`src/rtl/vending_machine_param.sv`:
```
// Parametrised vending controller: accumulates coin credit, vends one product,
// waits for the dispenser acknowledge, then pays change or a refund one unit per cycle.
module vending_machine_param #(
  parameter int CREDIT_W    = 8,
  parameter int PRICE       = 25,
  parameter int CHANGE_UNIT = 5,
  parameter int ACK_TIMEOUT = 16
) (
  input  logic                clk_i,
  input  logic                rst_ni,
  input  logic                coin_valid_i,
  input  logic [CREDIT_W-1:0] coin_value_i,
  input  logic                cancel_i,
  input  logic                vend_ack_i,
  output logic                coin_accept_o,
  output logic                coin_reject_o,
  output logic                vend_o,
  output logic                change_valid_o,
  output logic                fault_o,
  output logic [CREDIT_W-1:0] credit_o,
  output logic [1:0]          state_o
);

  typedef enum logic [1:0] {
    IDLE     = 2'd0,
    COLLECT  = 2'd1,
    VEND     = 2'd2,
    DISPENSE = 2'd3
  } state_e;

  localparam int                TmoW     = $clog2(ACK_TIMEOUT + 1);
  localparam logic [CREDIT_W:0] PriceExt = (CREDIT_W + 1)'(PRICE);
  localparam logic [CREDIT_W-1:0] PriceW = CREDIT_W'(PRICE);
  localparam logic [CREDIT_W-1:0] UnitW  = CREDIT_W'(CHANGE_UNIT);
  localparam logic [TmoW-1:0]   TmoLast  = TmoW'(ACK_TIMEOUT - 1);

  state_e              state_q;
  logic [CREDIT_W-1:0] credit_q;
  logic [TmoW-1:0]     tmo_q;
  logic                vend_q;
  logic                coin_accept_q;
  logic                coin_reject_q;
  logic                change_valid_q;
  logic                fault_q;

  logic [CREDIT_W:0]   sum_d;
  logic [CREDIT_W-1:0] vendCredit_d;
  logic                coinOk;

  // The extra sum bit flags overflow; a coin that would wrap the credit is refused.
  assign sum_d        = {1'b0, credit_q} + {1'b0, coin_value_i};
  assign vendCredit_d = sum_d[CREDIT_W-1:0] - PriceW;
  assign coinOk       = (coin_value_i != '0) &&
                        ((coin_value_i % UnitW) == '0) &&
                        !sum_d[CREDIT_W];

  always_ff @(posedge clk_i or negedge rst_ni) begin
    if (!rst_ni) begin
      state_q        <= IDLE;
      credit_q       <= '0;
      tmo_q          <= '0;
      vend_q         <= 1'b0;
      coin_accept_q  <= 1'b1;
      coin_reject_q  <= 1'b0;
      change_valid_q <= 1'b0;
      fault_q        <= 1'b0;
    end else begin
      coin_reject_q  <= 1'b0;
      change_valid_q <= 1'b0;
      fault_q        <= 1'b0;
      case (state_q)
        IDLE, COLLECT: begin
          // Cancel only matters once credit is held; a coin offered alongside it is refused.
          if (state_q == COLLECT && cancel_i) begin
            state_q       <= DISPENSE;
            coin_accept_q <= 1'b0;
            coin_reject_q <= coin_valid_i;
          end else if (coin_valid_i) begin
            if (!coinOk) begin
              coin_reject_q <= 1'b1;
            end else if (sum_d >= PriceExt) begin
              state_q       <= VEND;
              credit_q      <= vendCredit_d;
              vend_q        <= 1'b1;
              tmo_q         <= '0;
              coin_accept_q <= 1'b0;
            end else begin
              state_q  <= COLLECT;
              credit_q <= sum_d[CREDIT_W-1:0];
            end
          end
        end
        VEND: begin
          coin_reject_q <= coin_valid_i;
          if (vend_ack_i) begin
            vend_q <= 1'b0;
            if (credit_q == '0) begin
              state_q       <= IDLE;
              coin_accept_q <= 1'b1;
            end else begin
              state_q <= DISPENSE;
            end
          end else if (tmo_q == TmoLast) begin
            // The refund fits: credit here is what remained after PRICE was taken.
            vend_q   <= 1'b0;
            fault_q  <= 1'b1;
            credit_q <= credit_q + PriceW;
            state_q  <= DISPENSE;
          end else begin
            tmo_q <= tmo_q + 1'b1;
          end
        end
        DISPENSE: begin
          coin_reject_q <= coin_valid_i;
          if (credit_q != '0) begin
            change_valid_q <= 1'b1;
            credit_q       <= credit_q - UnitW;
          end else begin
            state_q       <= IDLE;
            coin_accept_q <= 1'b1;
          end
        end
        default: begin
          state_q       <= IDLE;
          coin_accept_q <= 1'b1;
        end
      endcase
    end
  end

  assign coin_accept_o  = coin_accept_q;
  assign coin_reject_o  = coin_reject_q;
  assign vend_o         = vend_q;
  assign change_valid_o = change_valid_q;
  assign fault_o        = fault_q;
  assign credit_o       = credit_q;
  assign state_o        = state_q;

endmodule
```
`config.mk`:
```
export PLATFORM = asap7
export DESIGN_NAME = vending_machine_param
export DESIGN_NICKNAME = d
export VERILOG_FILES = /design/src/rtl/vending_machine_param.sv
export SDC_FILE = /design/constraint.sdc
export NUM_CORES = 1
export LEC_CHECK = 0
export ABC_CLOCK_PERIOD_IN_PS = 761
export BUFFER_PORTS_ARGS = -buffer_cell BUFx2_ASAP7_75t_R
export CAP_MARGIN = 40
export CORE_MARGIN = 1
export CORE_UTILIZATION = 60
export CORNER = TC
export DETAILED_ROUTE_END_ITERATION = 10
export PLACE_DENSITY = 0.82
export SLEW_MARGIN = 40
export SYNTH_ARGS = -nofsm -noshare
export SYNTH_HDL_FRONTEND = slang
export SYNTH_SLANG_ARGS = --single-unit
```
`constraint.sdc`:
```
# times in ps, capacitances in fF
create_clock -name clk_i -period 761 [get_ports clk_i]
set_clock_uncertainty 20 [all_clocks]
set_input_delay 76.1 -clock clk_i [delete_from_list [all_inputs] [get_ports clk_i]]
set_output_delay 76.1 -clock clk_i [all_outputs]
set_load 2 [all_outputs]
```
[Yosys cells after proc, flatten, opt, wreduce, memory -nomap -nowiden]
Cells that the tools add are included.
Storage, ports and cells
  input port bits: 13
  output and inout bits: 15
  logic and storage cells: 99
  bits in registers: 20
Operators by class
  muxes and demuxes: 48
  div/mod/pow operators: 1
  equal/unequal tests: 19
  $add $sub $neg: 5
  $lt $le $gt $ge: 1
  reduce and logical (&&, ||, !) cells: 17
Operator list (number)
  8-bit 2-to-1 mux: 7
  5-bit 2-to-1 mux: 6
  8-bit one-hot mux with 3 select lines: 1
  2-bit inequality test (second input constant): 11
  1-bit 2-to-1 mux: 21
  6-bit AND reduction: 3
  8-bit zero test: 2
  2-bit 2-to-1 mux: 8
  8-bit nonzero test: 2
  3-bit inequality test (second input constant): 4
  5-bit one-hot mux with 2 select lines: 1
  8-bit by 8-bit adder with 9-bit output: 1
  9-bit by 5-bit >= comparator with 1-bit output (second input constant): 1
  8-bit by 5-bit adder with 8-bit output (second input constant): 1
  8-bit by 3-bit remainder unit with 8-bit output (second input constant): 1
  8-bit by 3-bit subtractor with 8-bit output (second input constant): 1
  8-bit by 5-bit subtractor with 8-bit output (second input constant): 1
  7-bit AND reduction: 1
  2-bit one-hot mux with 3 select lines: 1
  5-bit by 1-bit adder with 5-bit output (second input constant): 1
  5-bit by 4-bit equality test with 1-bit output (second input constant): 1
  2-bit equality test (second input constant): 2
  1-bit one-hot mux with 2 select lines: 2
  4-bit AND reduction: 1
  other kinds (7): 10

[Logic depth before layout (Yosys ltp)]
Gate-level depths: netlist (run 1).
  word-level depth: 8
  depth in mapped cells: 17
  depth with buffers taken out: 17

[Worst setup path before layout (run 1)]
OpenSTA, ideal clock, no wires.
  kind: register -> register
  from: register credit_q[0], in the netlist credit_o[0]
  to: register credit_q[0], in the netlist credit_o[0]
  path slack: 135.1 ps
  data arrival time: 587.1 ps
  period minus slack after synthesis: 625.9 ps
  stages on the path, launching flop included: 17
  setup time: 18.8 ps
  cells stage by stage: DFFASRHQNx1 -> INVx1 -> NAND2x1 -> FAx1 -> FAx1 -> FAx1 -> INVx1 -> FAx1 -> FAx1 -> FAx1 -> INVx1 -> OA211x2 -> AND4x1 -> XNOR2x2 -> AND5x1 -> OR2x2 -> OA21x2
Between the ends
  word-level cells in the longest chain between the ends: 7
Ends and longest elaborated chain
  start, declared: RTL line 38  | logic [CREDIT_W-1:0] credit_q;
  start signal, assigned: RTL line 83  | credit_q <= vendCredit_d;
  start signal, assigned: RTL line 89  | credit_q <= sum_d[CREDIT_W-1:0];
  start signal, assigned: RTL line 107  | credit_q <= credit_q + PriceW;
  8-bit by 8-bit adder with 9-bit output: RTL line 51  | assign sum_d = {1'b0, credit_q} + {1'b0, coin_value_i};
  8-bit by 5-bit subtractor with 8-bit output or 9-bit by 5-bit >= comparator with 1-bit output (tied branches): RTL line 52, 81
  8-bit 2-to-1 mux: RTL line 81  | end else if (sum_d >= PriceExt) begin
  8-bit 2-to-1 mux: RTL line 79  | if (!coinOk) begin
  8-bit 2-to-1 mux: RTL line 78  | end else if (coin_valid_i) begin
  8-bit 2-to-1 mux: RTL line 74  | if (state_q == COLLECT && cancel_i) begin
  8-bit one-hot mux with 3 select lines: RTL line 71  | case (state_q)
Parallel ways exist; a longest one is shown, timed or not. The select of a mux whose other input is x is not followed.
A chain may end at the register's enable or synchronous reset.

[Final worst setup path (run 1)]
Same ends and word-level chain as after synthesis.

==> qor.yml, run 1 <==
worst_pin_slew_ps: 163
synth_top_flop_cell: "DFFASRHQNx1"
placement.io_buffers: 27
max_freq_mhz: 1520
gp_congestion: 0.545
initial_utilization: 0.619
syn_area_per_cell_um2: 0.122
ioPinCount: 28
setup_viol: 0
ys_async_sr_fraction: 1.00
syn_area_um2: 35.9
cts_resized: 0
topRoutingLayerUsed: "M5"
die_width_um: 9.73
wl_m4_um: 92
synth_cells: 294
drt-initial-drc-count: 75
netlist_top_cells_count: "36 x INVx1, 22 x AO21x1, 20 x DFFASRHQNx1"
ir_worst_vdd_uv: 2360
ctsRootBufferMaster: "BUFx2"
die_y_um: 9.73
cp-start-kind: "register"
clock-sinks: 20
period_needed_ps: 659
cp-end-kind: "register"
cts_buffers: 3
yosysSeqAreaShare: 0.211
rrSetupSlack_ps: 102
status: "complete, no violations"
critPathMostFrequentCell: "FAx1"
syn_to_final_growth_pct: 8.41
ys_ff_latch: 20
slowest_stage: "FAx1"
cts_setup_buffers: 0
multi_input_area_um2: 24.8
dpl.hpwl_um: 567
final_nets: 352
wl_um: 729
synth.distinct_cells: 42
grt_overflow: 0
worstPathCellList: "INVx1 -> NAND2x1 -> FAx1 -> FAx1 -> FAx1 -> INVx1 -> FAx1 -> FAx1 -> FAx1 -> INVx1 -> OA211x2 -> AND4x1 -> XNOR2x2 -> AND5x1 -> OR2x2 -> OA21x2"
synth.most_common_cell: "INVx1"
ant_nets: 0
drt_first_pass_iters: 4
relSlewSlack: 0.491
clk_pin_slew_worst_paths_ps: 34
worst_slack_ps: 102
endpoint: "credit_o[0]"
hold_violations: 0
ctsHtreeMaxLevel: 1
row_count: 28
utilization: 0.671
wl_m3_um: 369
cts_tree: "built"
powerDensity_nw_per_um2: 9610
arrival_ps: 674
hold_buffers: 0
reg2reg_from: "credit_o[0]"
yosys.area.top_type_share: 0.211
slowest_delay_ps: 85
path_delay_family: "adder cells"
grt_max_degree: 22
crit_type: "register to register"
worst_hold_path_type: "primary input to async pin"
r2r_end: "credit_o[0]"
m2Wirelength_um: 258
cp.buffers_inverters: 3
synth_top_area_cell: "DFFASRHQNx1"
power_w: 0.000374
track_usage: 0.0943
final_max_slew_viol_count: 0
register_area_um2: 7.58
cap_violations: 0
pre_cts_ws_ps: 105
crit_cells: 16
crit_fanout: 6
final_layout_size_suffix_gt1_frac: 0.311
clock_latency_ps: 47
core-area_um2: 58.0
reg2regPathDepth: 16
period_share: 0.866
synth.area.top_cells: "DFFASRHQNx1 21%, XNOR2x2 5.8%, AO21x1 5.4%"
dieArea_um2: 94.7
crit_start: "credit_o[0]"
grt_pass1_vias: 2450
wl_per_cell_um: 1.90
rsz0062_at_grt: "no"
fillers: 337
yosysWarningCount: 1
cts_max_path_buffers: 2
tns_ps: 0
avgViaCountPerCell: 7.45
drc_errors: 0
diodes: 0
vias: 2859
p_leak_nw: 25.1
cp.required_ps: 776
grt_pass1_wl_mm: 1.20
-- cell type report --
class,count,area share
tie cells,20,0.0225
flip-flops and latches,20,0.195
well taps,56,0.0420
clock buffers,3,0.00562
inverters,39,0.0461
repair buffers,27,0.0506
multi-input cells,219,0.638
-- layout by cell type, fill, tap and decap left out, types with 2 or more instances in the layout --
cell and instances:
INVx1 36, AND5x1 4, TIEHIx1 20, AND2x2 16, OA21x2 13, OAI22x1 6, XOR2x2 2, AND3x1 17
AO22x1 5, AO31x2 2, AO221x1 4, AOI211x1 2, BUFx2 30, AOI21x1 3, OR4x1 3, OA22x2 3
INVx2 2, AO32x1 6, XNOR2x2 13, OA211x2 4, NAND2x1 18, DFFASRHQNx1 20, AND4x1 11, AO21x1 22
FAx1 9, OA31x2 2, AOI22x1 2, NOR2x1 10, OAI21x1 9, OR2x2 10, OR3x1 17
-- worst min-delay path by stage --
| stage | to | start | slack (ps) |
|---|---|---|---|
| finish | tmo_q[3] | rst_ni | 13 |
| CTS | tmo_q[3] | rst_ni | 15 |
| detailed placement | tmo_q[4] | tmo_q[4] | 46 |
| global placement | tmo_q[4] | tmo_q[4] | 46 |
| floorplan | coin_accept_o | rst_ni | 29 |
| global route | tmo_q[3] | rst_ni | 14 |
-- where the power goes --
part           switching (W)  total (W)  internal (W)
Clock             0.00000905  0.0000132    0.00000413
Sequential         0.0000237  0.0000727     0.0000490
Combinational       0.000145   0.000288      0.000143
Total               0.000178   0.000374      0.000196
-- sequential cells by signal, indices dropped and copies added, names as in the netlist --
name / flops
fault_o: 1
credit_o: 8
state_o: 2
vend_o: 1
coin_reject_o: 1
tmo_q: 5
coin_accept_o: 1
change_valid_o: 1
-- cells by family after synthesis --
logic type,count (synthesis),synth area share
fa+ha+maj,9,0.0512
xor+xnor,16,0.0719
simple gates,108,0.275
compound gates,86,0.293
other cells,1,0.00122
flops,20,0.211
buf+inv,54,0.0955
-- metrics by stage --
stage | area (um2) | hold slack, ps | std cells
2_1_floorplan | 36.7 | 29.4 | 313
3_3_place_gp | 38.7 | 46.1 | 381
3_5_place_dp | 38.7 | 45.6 | 381
4_1_cts | 38.9 | 15.0 | 384
5_1_grt | 38.9 | 14.1 | 384
6_report | 38.9 | 13.4 | 384
-- routing by layer --
layer | global-route usage | vias to the layer above
M1 | - | 1069
M2 | 0.225 | 1555
M3 | 0.194 | 221
M4 | 0.0190 | 14
M5 | 0.0154 | 0
M6 | 0 | 0
M7 | 0 | -
-- worst register-to-register path, stage delays in order, from the launching register on --
cell and delay, ps:
DFFASRHQNx1 85, INVx1 40, NAND2x1 19, FAx1 30, FAx1 33, FAx1 29
INVx1 19, FAx1 31, FAx1 33, FAx1 85, INVx1 19, OA211x2 34
AND4x1 50, XNOR2x2 36, AND5x1 42, OR2x2 21, OA21x2 20
No activity file was read; power rests on OpenSTA's default activity.
==> inputs of run 2 (changes only) <==
--- a/config.mk
+++ b/config.mk
@@ -9,10 +9,10 @@
 export BUFFER_PORTS_ARGS = -buffer_cell BUFx2_ASAP7_75t_R
 export CAP_MARGIN = 40
 export CORE_MARGIN = 1
-export CORE_UTILIZATION = 60
+export CORE_UTILIZATION = 55
 export CORNER = TC
 export DETAILED_ROUTE_END_ITERATION = 10
-export PLACE_DENSITY = 0.82
+export PLACE_DENSITY = 0.77
 export SLEW_MARGIN = 40
 export SYNTH_ARGS = -nofsm -noshare
 export SYNTH_HDL_FRONTEND = slang
==> qor.yml, run 2 (synthesized netlist as in run 1, its figures left out) <==
crit_type: "register to register"
dp.cells: 383
worstPathCellList: "INVx1 -> NAND2x1 -> FAx1 -> FAx1 -> FAx1 -> INVx1 -> FAx1 -> FAx1 -> FAx1 -> INVx1 -> OA211x2 -> AND4x1 -> XNOR2x2 -> AND5x1 -> OR2x2 -> OA21x2"
period_needed_ps: 660
slowest_stage: "FAx1"
p_leak_nw: 25.2
rrSetupSlack_ps: 101
m2Wirelength_um: 269
ir_worst_vdd_uv: 2280
cts_resized: 0
tns_ps: 0
cp-start-kind: "register"
power_frac_comb: 0.768
wl_m3_um: 371
cts_setup_buffers: 0
stdcell_count: 387
gp_congestion: 0.545
multi_input_area_um2: 24.8
cap_violations: 0
final_area_um2: 39.0
wl_m4_um: 76
rsz0062_at_grt: "no"
grt_max_degree: 22
cp-end-kind: "register"
wl_um: 734
grt_pass1_wl_mm: 1.21
core-area_um2: 63.0
worst_pin_slew_ps: 160
status: "complete, no violations"
cts_max_path_buffers: 2
wl_per_cell_um: 1.90
worst_slack_ps: 101
reg2reg_from: "credit_o[0]"
pre_cts_ws_ps: 99.6
register_area_um2: 7.58
die_y_um: 10.1
topRoutingLayerUsed: "M5"
clock_latency_ps: 48
crit_start: "credit_o[0]"
avgViaCountPerCell: 7.34
clock-sinks: 20
clkPwrFrac: 0.039
endpoint: "credit_o[0]"
vias: 2841
die_width_um: 10.1
arrival_ps: 675
placement.io_buffers: 27
max_freq_mhz: 1510
initial_utilization: 0.570
clk_pin_slew_worst_paths_ps: 38
hold_violations: 0
final_cell_mix: "36 x INVx1, 30 x BUFx2, 22 x AO21x1, 20 x DFFASRHQNx1, 20 x TIEHIx1"
ctsRootBufferMaster: "BUFx2"
setup_viol: 0
dpl_cell_area_um2: 38.7
ctsHtreeMaxLevel: 1
drt_first_pass_iters: 3
cp.buffers_inverters: 3
ioPinCount: 28
p_int_w: 0.000196
crit_fanout: 6
relSlewSlack: 0.499
power_w: 0.000375
path_delay_family: "adder cells"
cp.required_ps: 776
r2r_end: "credit_o[0]"
track_usage: 0.0915
switching_share: 0.476
reg2regPathDepth: 16
slowest_delay_ps: 85
p_sw_w: 0.000178
drt-initial-drc-count: 106
powerDensity_nw_per_um2: 9600
cts_buffers: 3
final_nets: 352
critPathMostFrequentCell: "FAx1"
final_common_cell: "INVx1"
row_count: 29
syn_to_final_growth_pct: 8.78
dpl.hpwl_um: 581
largest_reg_flops: 8
dieArea_um2: 102
grt_overflow: 0
hold_buffers: 0
grt_pass1_vias: 2585
ant_nets: 0
worst_hold_path_type: "primary input to async pin"
crit_cells: 16
diodes: 0
final_layout_size_suffix_gt1_frac: 0.313
drc_errors: 0
cts_tree: "built"
p_seq_frac: 0.192
period_share: 0.867
fillers: 373
final_max_slew_viol_count: 0
[run 2: power groups by stage]
stage	logic (W)	clock network, W	registers, W
finish	0.000288	0.0000147	0.0000721
global route	0.000300	0.0000160	0.0000736
detailed placement	0.000287	0	0.0000732
floorplan	0.000265	0	0.0000646
CTS	0.000288	0.0000152	0.0000721
global placement	0.000284	0	0.0000729
[run 2: final cells by class]
cell class,instances,area share
Clock buffer,3,0.00560
Multi-Input combinational cell,219,0.636
Inverter,39,0.0459
Sequential cell,20,0.194
Clock inverter,1,0.00187
Tap cell,58,0.0433
Tie cell,20,0.0224
Timing Repair Buffer,27,0.0504
[run 2: layer usage]
layer  global-route usage  up-vias
M1                      -     1070
M7                      0        -
M3                  0.188      168
M2                  0.218     1589
M6                      0        0
M4                 0.0178       14
M5                 0.0186        0
[run 2: how the worst min path moves through the flow]
stage             start       endpoint  slack (ps)  cells past startpoint
6_report         rst_ni       tmo_q[3]          10                      1
5_1_grt          rst_ni       tmo_q[3]          11                      1
4_1_cts          rst_ni       tmo_q[3]          10                      1
3_5_place_dp   tmo_q[4]       tmo_q[4]          46                      2
3_3_place_gp   tmo_q[4]       tmo_q[4]          45                      2
2_1_floorplan    rst_ni  coin_accept_o          29                      0
[run 2: stage by stage]
step | hold slack (ps) | util
floorplan | 29.4 | -
global placement | 45.3 | 0.615
detailed placement | 45.6 | 0.615
CTS | 10.4 | 0.620
global route | 11.4 | 0.620
finish | 10.3 | 0.620
